--- config.mk ---
export PLATFORM = ihp-sg13g2
export DESIGN_NAME = integrate_dump_flat
export DESIGN_NICKNAME = d
export VERILOG_FILES = /design/src/rtl/integrate_dump_if.sv /design/src/rtl/integrate_dump.sv /design/src/flat_wrapper.sv
export SDC_FILE = /design/constraint.sdc
export NUM_CORES = 1
export LEC_CHECK = 0
export BUFFER_PORTS_ARGS = -buffer_cell sg13g2_buf_2
export CORE_UTILIZATION = 42
export DETAILED_ROUTE_END_ITERATION = 8
export PLACE_DENSITY_LB_ADDON = 0.25
export RECOVER_POWER = 50
export SLEW_MARGIN = 10
export SYNTH_ARGS = -nofsm -noshare
export SYNTH_HDL_FRONTEND = slang
export SYNTH_SLANG_ARGS = --single-unit
--- constraint.sdc ---
create_clock -name clk_i -period 2.88 [get_ports clk_i]
set_input_delay 0.144 -clock clk_i [delete_from_list [all_inputs] [get_ports clk_i]]
set_output_delay 0.144 -clock clk_i [all_outputs]
set_load 0.005 [all_outputs]
--- src/rtl/integrate_dump_if.sv ---
// Sample/result bundle between the sum filter, the integrate-and-dump stage and
// the slow-rate consumer. The master drives samples and controls; the slave returns results.
interface integrate_dump_if #(
    parameter int WIDTH     = 16,
    parameter int ACC_WIDTH = 32,
    parameter int CNT_WIDTH = 16
);
    logic signed [WIDTH-1:0]     data_i;
    logic                        en_i;
    logic                        clear_i;
    logic [CNT_WIDTH-1:0]        ratio_i;
    logic [4:0]                  shift_i;

    logic signed [WIDTH-1:0]     data_o;
    logic signed [ACC_WIDTH-1:0] sum_o;
    logic                        valid_o;
    logic                        sat_o;
    logic                        overflow_o;

    modport master (
        output data_i, en_i, clear_i, ratio_i, shift_i,
        input  data_o, sum_o, valid_o, sat_o, overflow_o
    );

    modport slave (
        input  data_i, en_i, clear_i, ratio_i, shift_i,
        output data_o, sum_o, valid_o, sat_o, overflow_o
    );
endinterface

--- src/rtl/integrate_dump.sv ---
// Decimating integrate-and-dump: sums N enabled signed samples, then emits the raw
// sum plus a shifted, saturated copy with a one-cycle valid strobe.
module integrate_dump #(
    parameter int WIDTH     = 16,
    parameter int ACC_WIDTH = 32,
    parameter int CNT_WIDTH = 16
) (
    input  logic             clk_i,
    input  logic             rst_i,
    integrate_dump_if.slave  bus
);

    localparam logic signed [WIDTH-1:0] OUT_MAX = {1'b0, {(WIDTH-1){1'b1}}};
    localparam logic signed [WIDTH-1:0] OUT_MIN = {1'b1, {(WIDTH-1){1'b0}}};

    logic signed [ACC_WIDTH-1:0] acc_reg, acc_next;
    logic [CNT_WIDTH-1:0]        cnt_reg, cnt_next;
    logic [CNT_WIDTH-1:0]        ratio_q_reg, ratio_q_next;
    logic signed [WIDTH-1:0]     data_reg, data_next;
    logic signed [ACC_WIDTH-1:0] sum_reg, sum_next;
    logic                        valid_reg, valid_next;
    logic                        sat_reg, sat_next;
    logic                        ovf_reg, ovf_next;

    logic [CNT_WIDTH-1:0]        ratio_in;
    logic [CNT_WIDTH-1:0]        ratio_eff;
    logic signed [ACC_WIDTH-1:0] sample_ext;
    logic signed [ACC_WIDTH-1:0] sum_nxt;
    logic signed [ACC_WIDTH-1:0] shifted;
    logic [ACC_WIDTH-WIDTH:0]    upper_bits;
    logic                        in_range;
    logic signed [WIDTH-1:0]     clamped;
    logic                        add_ovf;
    logic                        last_sample;

    generate
        if (ACC_WIDTH > WIDTH) begin : g_sext
            assign sample_ext = {{(ACC_WIDTH-WIDTH){bus.data_i[WIDTH-1]}}, bus.data_i};
        end else begin : g_same
            assign sample_ext = bus.data_i;
        end
    endgenerate

    // A ratio of 0 behaves as 1; the live input only matters on the first sample of a frame.
    assign ratio_in    = (bus.ratio_i == '0) ? CNT_WIDTH'(1) : bus.ratio_i;
    assign ratio_eff   = (cnt_reg == '0) ? ratio_in : ratio_q_reg;
    assign last_sample = (cnt_reg == ratio_eff - CNT_WIDTH'(1));

    assign sum_nxt = acc_reg + sample_ext;
    assign add_ovf = (acc_reg[ACC_WIDTH-1] == sample_ext[ACC_WIDTH-1]) &&
                     (sum_nxt[ACC_WIDTH-1] != acc_reg[ACC_WIDTH-1]);

    // The scaled value fits the output only if every bit above the output sign bit matches it.
    assign shifted    = sum_nxt >>> bus.shift_i;
    assign upper_bits = shifted[ACC_WIDTH-1:WIDTH-1];
    assign in_range   = (&upper_bits) | ~(|upper_bits);
    assign clamped    = in_range ? shifted[WIDTH-1:0]
                                 : (shifted[ACC_WIDTH-1] ? OUT_MIN : OUT_MAX);

    always_comb begin
        acc_next     = acc_reg;
        cnt_next     = cnt_reg;
        ratio_q_next = ratio_q_reg;
        data_next    = data_reg;
        sum_next     = sum_reg;
        valid_next   = 1'b0;
        sat_next     = sat_reg;
        ovf_next     = ovf_reg;

        if (bus.clear_i) begin
            acc_next = '0;
            cnt_next = '0;
            ovf_next = 1'b0;
        end else if (bus.en_i) begin
            if (add_ovf) begin
                ovf_next = 1'b1;
            end
            if (cnt_reg == '0) begin
                ratio_q_next = ratio_in;
            end
            if (last_sample) begin
                sum_next   = sum_nxt;
                data_next  = clamped;
                sat_next   = ~in_range;
                valid_next = 1'b1;
                acc_next   = '0;
                cnt_next   = '0;
            end else begin
                acc_next = sum_nxt;
                cnt_next = cnt_reg + CNT_WIDTH'(1);
            end
        end
    end

    always_ff @(posedge clk_i or posedge rst_i) begin
        if (rst_i) begin
            acc_reg     <= '0;
            cnt_reg     <= '0;
            ratio_q_reg <= CNT_WIDTH'(1);
            data_reg    <= '0;
            sum_reg     <= '0;
            valid_reg   <= 1'b0;
            sat_reg     <= 1'b0;
            ovf_reg     <= 1'b0;
        end else begin
            acc_reg     <= acc_next;
            cnt_reg     <= cnt_next;
            ratio_q_reg <= ratio_q_next;
            data_reg    <= data_next;
            sum_reg     <= sum_next;
            valid_reg   <= valid_next;
            sat_reg     <= sat_next;
            ovf_reg     <= ovf_next;
        end
    end

    assign bus.data_o     = data_reg;
    assign bus.sum_o      = sum_reg;
    assign bus.valid_o    = valid_reg;
    assign bus.sat_o      = sat_reg;
    assign bus.overflow_o = ovf_reg;

endmodule

--- src/flat_wrapper.sv ---
// flat-port wrapper written by rule: the top's interface ports become plain ports
module integrate_dump_flat 
#(
    parameter int WIDTH     = 16,
    parameter int ACC_WIDTH = 32,
    parameter int CNT_WIDTH = 16
)
  (clk_i, rst_i, bus_data_i, bus_en_i, bus_clear_i, bus_ratio_i, bus_shift_i, bus_data_o, bus_sum_o, bus_valid_o, bus_sat_o, bus_overflow_o);
  integrate_dump_if #(.WIDTH(WIDTH), .ACC_WIDTH(ACC_WIDTH), .CNT_WIDTH(CNT_WIDTH)) bus_i ();
  input  logic clk_i;
  input  logic rst_i;
  input wire logic [$bits(bus_i.data_i)-1:0] bus_data_i;
  input wire logic [$bits(bus_i.en_i)-1:0] bus_en_i;
  input wire logic [$bits(bus_i.clear_i)-1:0] bus_clear_i;
  input wire logic [$bits(bus_i.ratio_i)-1:0] bus_ratio_i;
  input wire logic [$bits(bus_i.shift_i)-1:0] bus_shift_i;
  output wire logic [$bits(bus_i.data_o)-1:0] bus_data_o;
  output wire logic [$bits(bus_i.sum_o)-1:0] bus_sum_o;
  output wire logic [$bits(bus_i.valid_o)-1:0] bus_valid_o;
  output wire logic [$bits(bus_i.sat_o)-1:0] bus_sat_o;
  output wire logic [$bits(bus_i.overflow_o)-1:0] bus_overflow_o;
  assign bus_i.data_i = bus_data_i;
  assign bus_i.en_i = bus_en_i;
  assign bus_i.clear_i = bus_clear_i;
  assign bus_i.ratio_i = bus_ratio_i;
  assign bus_i.shift_i = bus_shift_i;
  assign bus_data_o = bus_i.data_o;
  assign bus_sum_o = bus_i.sum_o;
  assign bus_valid_o = bus_i.valid_o;
  assign bus_sat_o = bus_i.sat_o;
  assign bus_overflow_o = bus_i.overflow_o;
  integrate_dump #(.WIDTH(WIDTH), .ACC_WIDTH(ACC_WIDTH), .CNT_WIDTH(CNT_WIDTH)) u_core (.clk_i(clk_i), .rst_i(rst_i), .bus(bus_i));
endmodule
==> impl_metrics.toml, run 1 <==
[yosys]
ys_seq_elements = 114
yosysWarnings = 1
synthFlopType = "dfrbpq_1"
syn_avg_cell_area_sq_um = 13.3
synth_top_area_share_pct = 28.6
synth_commonest_cells = "nor2_1, nand2_1, o21ai_1, buf_1, dfrbpq_1"
synthTopCellsByArea = "dfrbpq_1, mux2_1, o21ai_1"
yosysMostFrequentCell = "nor2_1"
synth.cell_area_sq_mm = 0.0195
yosysSeqAreaShare_pct = 28.6
synthCells = 1463
synth_cell_types = 36
syn-num-nets = 1504
synth_top_area_cell = "dfrbpq_1"

[grt]
grt_pass1_vias = 12600
antenna_found_initial = 0
grt_max_degree = 17
track_usage_pct = 11.4
gr-total-overflow = 0
grt_pass1_wl_mm = 83.8

[worst_setup_path]
startpoint = "u_core.acc_reg[6]$_DFFE_PP0P_"
worstPathCellList = "or2_1 > a221oi_1 > a21oi_1 > a21o_2 > buf_8 > nor2_2 > mux2_2 > xnor2_1 > mux4_1 > mux2_1 > buf_1 > buf_1 > buf_1 > buf_1 > buf_1 > buf_1 > buf_1 > buf_1 > buf_1 > buf_2 > mux4_1 > o21ai_1"
path_max_fanout = 8
worstPathRequired_ns = 3.12
critPathKind = "flop to flop"
start_kind = "flop"
worst-r2r-setup-slack_ns = -0.13
crit_end = "u_core.bus.data_o[0]$_DFFE_PP0P_"
reg2reg_depth = 22
crit_top_cell = "buf_1"
slowest_stage = "mux2_2"
end_kind = "flop"
r2r_start = "u_core.acc_reg[6]$_DFFE_PP0P_"
slowest_delay_ns = 0.26
timing.rr.end = "u_core.bus.data_o[0]$_DFFE_PP0P_"
crit_arrival_ns = 3.24

[status]
outcome = "finished, violations left"
violations = "fanout limit, setup timing"

[power_and_ir_drop]
p_clk_share_pct = 32.3
leakagePower_nw = 1410
powerDensity_mw_per_mm2 = 293
switching_share_pct = 30.3
power_mw = 7.36
switchingPower_mw = 2.23
combPwrFrac_pct = 35.0
p_int_mw = 5.12
ir_worst_vdd_v = 0.0138
pwr-share-seq_pct = 32.7

[placed_design]
dpl_cell_area_sq_mm = 0.0224
io_buffers = 91
gp_congestion = 0.530
hpwl_mm = 43.0

[drt]
wire_per_inst_um = 27.5
drt-initial-drc-count = 911
vias_per_cell = 6.40
vias = 12700
drt-total-wl_mm = 54.6
firstDrtPassIters = 5
post-route-drc-count = 0
final_antenna_net_count = 0

[min_path]
hp-class = "input port to flop"
min_path_cells = 3

[clocking]
numCtsBuffers = 49
cts-htree-levels = 5
cts_buffer_depth = 3
clk_latency_ns = 0.37
cts.sinks = 114
root_buffer = "buf_8"
path_clk_slew_ns = 0.02
cts_tree = "built"

[floorplan]
die_x_um = 251
std_cell_rows = 56
die-area_sq_mm = 0.0628
die-height_um = 251
start_util_pct = 42.9
n_tap_cell = 0
pin_count = 92
core-area_sq_mm = 0.0455

[cells_and_area]
utilization_pct = 55.2
areaGrowthSynthToFinish_pct = 28.7
antennaDiodeCount = 0
largest_register_ff_count = 32
layout.nets = 2015
final_cell_area_sq_mm = 0.0251
drive_above_1_share_pct = 12.8

[timing]
max_freq_mhz = 333
final-hold-violation-count = 0
slew_headroom_pct = 82.0
finClkSkew_ns = 0.0109
fin_ws_ns = -0.126
finalCritPeriodShare_pct = 104
slew_viol_final = 0
tightest_slew_ns = 0.450
drv_fanout = 1
fin_setup_tns_ns = -1.41
min_period_ns = 3.01
setup_viol = 16
rsz0062_at_grt = "true"

[run]
drv_cap = 0
-- through the flow --
step / worst slack, ns / hold WS, ns / instances
finish: -0.126 / 0.0586 / 1986
global route: -0.266 / 0.0487 / 1986
CTS: 0.000567 / 0.0259 / 1940
detailed placement: -0.224 / 0.276 / 1835
global placement: -0.193 / 0.272 / 1835
floorplan: 0.000440 / 0.200 / 1463
-- cell usage in the layout, fill, tap and decap left out, types with 26 or more instances in the layout --
cell type	count
xnor2_1	55
nand4_1	26
buf_2	115
inv_1	62
nand2_1	139
dfrbpq_1	104
or2_1	33
a22oi_1	44
nor3_1	56
nand3_1	36
nor2_1	148
mux2_1	76
a221oi_1	43
xor2_1	29
buf_1	453
a21oi_1	95
buf_8	44
nor2b_1	31
o21ai_1	138
-- timing repair --
| action | CTS | global route |
|---|---|---|
| hold buffers | 15 | 0 |
| pin swaps | 27 | 51 |
| gates resized for setup | 10 | 78 |
| endpoints found under the setup margin | 50 | 66 |
| hold endpoints to repair | 14 | 0 |
| setup buffers | 27 | 49 |
-- final cells by class --
class	instances	area, sq um
inverters	49	269
multi-input cells	1153	12700
clock inverters	14	76.2
fillers	2659	20400
clock buffers	49	1500
repair buffers	607	5020
flip-flops and latches	114	5600
-- kinds of logic after synthesis --
logic type | count (synthesis) | synth area share [%]
XOR/XNOR | 84 | 6.25
buffers and inverters | 196 | 7.82
flip-flops | 114 | 28.6
AO/OA/AOI/OAI | 339 | 17.7
multiplexers | 97 | 10.9
AND/OR/NAND/NOR | 633 | 28.8
-- worst max-delay path, delay by kind of cell (launching register included) --
kind                   cells  cell delay (ns)
AO/OA/AOI/OAI              4             0.59
XOR/XNOR                   1             0.18
buffers and inverters     11             0.80
flip-flops                 1             0.23
multiplexers               4             0.83
AND/OR/NAND/NOR            2             0.25
-- power groups by stage --
| stage | Clock (mW) | Combinational, mW | Sequential [mW] |
|---|---|---|---|
| 2_1_floorplan | 0 | 1.47 | 2.37 |
| 5_1_grt | 2.47 | 2.79 | 2.42 |
| 6_report | 2.37 | 2.57 | 2.41 |
| 3_5_place_dp | 0 | 2.36 | 2.42 |
| 4_1_cts | 2.38 | 2.42 | 2.40 |
| 3_3_place_gp | 0 | 2.34 | 2.42 |
-- how the worst min path moves through the flow --
stage | from | to | slack [ns]
final | bus_shift_i[4] | u_core.bus.data_o[9]$_DFFE_PP0P_ | 0.06
after global routing | bus_shift_i[4] | u_core.bus.data_o[9]$_DFFE_PP0P_ | 0.05
after CTS | bus_shift_i[4] | u_core.bus.data_o[9]$_DFFE_PP0P_ | 0.03
after detailed placement | u_core.bus.sum_o[3]$_DFFE_PP0P_ | u_core.bus.sum_o[3]$_DFFE_PP0P_ | 0.28
after global placement | u_core.bus.sum_o[30]$_DFFE_PP0P_ | u_core.bus.sum_o[30]$_DFFE_PP0P_ | 0.27
after floorplan | bus_clear_i | u_core.bus.overflow_o$_DFFE_PP0P_ | 0.20
-- per-layer routing --
layer,global-route usage (%),wire (um),part of all wire [%]
Metal3,19.1,25700,47
Metal5,0.0892,126,0.23
Metal4,0.229,2760,5.1
Metal2,26.7,26000,48
Power figures use the tool's default switching activity.
==> run 2, diff against run 1 <==
--- a/config.mk
+++ b/config.mk
@@ -6,6 +6,8 @@
 export NUM_CORES = 1
 export LEC_CHECK = 0
 export BUFFER_PORTS_ARGS = -buffer_cell sg13g2_buf_2
+export CELL_PAD_IN_SITES_DETAIL_PLACEMENT = 1
+export CELL_PAD_IN_SITES_GLOBAL_PLACEMENT = 1
 export CORE_UTILIZATION = 42
 export DETAILED_ROUTE_END_ITERATION = 8
 export PLACE_DENSITY_LB_ADDON = 0.25
==> run 2 against run 1 <==
The flow still finishes with violations (fanout limit, setup timing). Register-to-register slack got worse by 0.097 ns. Worst hold slack improved by 0.0011 ns. Die area did not move. Flip-flop and latch count did not move. Critical path depth fell by 5. Non-clock buffer count fell by 21. Largest power group unchanged.
==> impl_metrics.toml, run 2 (synthesis gave the netlist of run 1 again) <==
[status]
outcome = "finished, violations left"
violations = "fanout limit, setup timing"

[timing]
slew_viol_final = 0
drv_fanout = 1
min_period_ns = 3.10
finClkSkew_ns = 0.0303
finalCritPeriodShare_pct = 108
rsz0062_at_grt = "true"
setup_viol = 16
final-hold-violation-count = 0
fin_ws_ns = -0.223
fin_setup_tns_ns = -2.85
max_freq_mhz = 322
tightest_slew_ns = 0.492
whs_ns = 0.0598
slew_headroom_pct = 80.4

[drt]
firstDrtPassIters = 5
final_antenna_net_count = 0
drt-initial-drc-count = 899
post-route-drc-count = 0
drt-total-wl_mm = 64.3
vias = 13300
vias_per_cell = 6.79
wire_per_inst_um = 32.7

[worst_setup_path]
critPathKind = "flop to flop"
path_max_fanout = 8
worstPathRequired_ns = 3.12
cp_top_family = "simple AND/OR/NAND/NOR gates"
slowest_delay_ns = 0.24
crit_top_cell = "a221oi_1"
r2r_start = "u_core.acc_reg[8]$_DFFE_PP0P_"
end_kind = "flop"
cp.buffers_inverters = 3
startpoint = "u_core.acc_reg[8]$_DFFE_PP0P_"
slowest_stage = "mux4_1"
crit_arrival_ns = 3.34
worstPathCellList = "xor2_1 > nand4_1 > nand3b_1 > nor3_2 > o21ai_1 > a221oi_1 > buf_8 > xor2_1 > mux4_1 > mux2_1 > nand3_1 > a221oi_1 > and4_1 > a221oi_1 > buf_2 > buf_8 > o21ai_1"
start_kind = "flop"

[floorplan]
n_tap_cell = 0
die-area_sq_mm = 0.0628
die_x_um = 251
die-height_um = 251
pin_count = 92
std_cell_rows = 56
start_util_pct = 42.9
core-area_sq_mm = 0.0455

[min_path]
min_from = "bus_ratio_i[13]"
hp-class = "input port to flop"

[run]
drv_cap = 0

[cells_and_area]
utilization_pct = 54.9
largest_register_ff_count = 32
areaGrowthSynthToFinish_pct = 28.0
mostFrequentLayoutCell = "buf_1"
instances_no_fill = 1965
antennaDiodeCount = 0
layout.nets = 1994
drive_above_1_share_pct = 12.9
final_cell_mix = "buf_1, nor2_1, o21ai_1, nand2_1, buf_2"

[clocking]
cts-htree-levels = 5
cts.sinks = 114
cts_tree = "built"
cts_buffer_depth = 3
numCtsBuffers = 49
path_clk_slew_ns = 0.03
clk_latency_ns = 0.38
root_buffer = "buf_8"

[power_and_ir_drop]
powerDensity_mw_per_mm2 = 299
leakagePower_nw = 1210
ir_worst_vdd_v = 0.00780

[placed_design]
place_inst = 1791
pre_cts_slack_ns = -0.219
io_buffers = 91
hpwl_mm = 47.6
gp_congestion = 0.512

[grt]
antenna_found_initial = 0
grt_max_degree = 17
grt_pass1_vias = 13200
grt_pass1_wl_mm = 96.2
track_usage_pct = 13.2
gr-total-overflow = 0
run 2: through the flow:
stage / power, mW / instance area, sq um
6_report: 7.47 / 25000
5_1_grt: 7.79 / 25000
4_1_cts: 7.30 / 24500
3_5_place_dp: 4.77 / 22100
3_3_place_gp: 4.71 / 22100
2_1_floorplan: 3.84 / 19500
run 2: worst register-to-register path, stage delays in order (launching register included):
cell      delay [ns]
dfrbpq_2        0.21
xor2_1          0.14
nand4_1         0.23
nand3b_1        0.20
nor3_2          0.21
o21ai_1         0.12
a221oi_1        0.22
buf_8           0.13
xor2_1          0.19
mux4_1          0.24
mux2_1          0.12
nand3_1         0.09
a221oi_1        0.23
and4_1          0.23
a221oi_1        0.09
buf_2           0.12
buf_8           0.09
o21ai_1         0.11
run 2: area by class of cell:
class / instances / area [sq um]
clock buffer: 49 / 1500
clock inverter: 14 / 76.2
fill: 3361 / 20500
inverter: 49 / 269
multi-input combinational: 1153 / 12700
sequential: 114 / 5600
timing repair buffer: 586 / 4860
run 2: power breakdown:
group	switching (mW)	internal, mW
clock network	0.750	1.66
registers	0.104	2.32
logic	1.51	1.13
total	2.36	5.11
run 2: final timing paths:
| path | slack (ns) | to | depth (start not counted) |
|---|---|---|---|
| setup / recovery | -0.22 | u_core.bus.data_o[10]$_DFFE_PP0P_ | 17 |
| hold / removal | 0.06 | u_core.ratio_q_reg[13]$_DFFE_PP0P_ | 2 |
| hold reg to reg | 0.30 | u_core.bus.sum_o[21]$_DFFE_PP0P_ | 2 |
| setup reg to reg | -0.22 | u_core.bus.data_o[10]$_DFFE_PP0P_ | 17 |
| max in group asynchronous | 1.76 | u_core.acc_reg[13]$_DFFE_PP0P_ | 5 |
| min in group asynchronous | 0.15 | u_core.bus.sum_o[0]$_DFFE_PP0P_ | 2 |
run 2: timing repair:
item,CTS,global route
hold endpoints to repair,13,0
gates resized for setup,46,43
setup buffers,62,44
hold buffers,14,0
pin swaps,57,61
endpoints found under the setup margin,21,81
run 2: per-layer routing:
metal / global-route usage (%) / wire (um) / up-vias
Metal1: - / - / 6273
Metal2: 33.3 / 32500 / 6513
Metal3: 20.5 / 27900 / 543
Metal4: 0.492 / 3890 / 7
Metal5: 0 / 45 / -
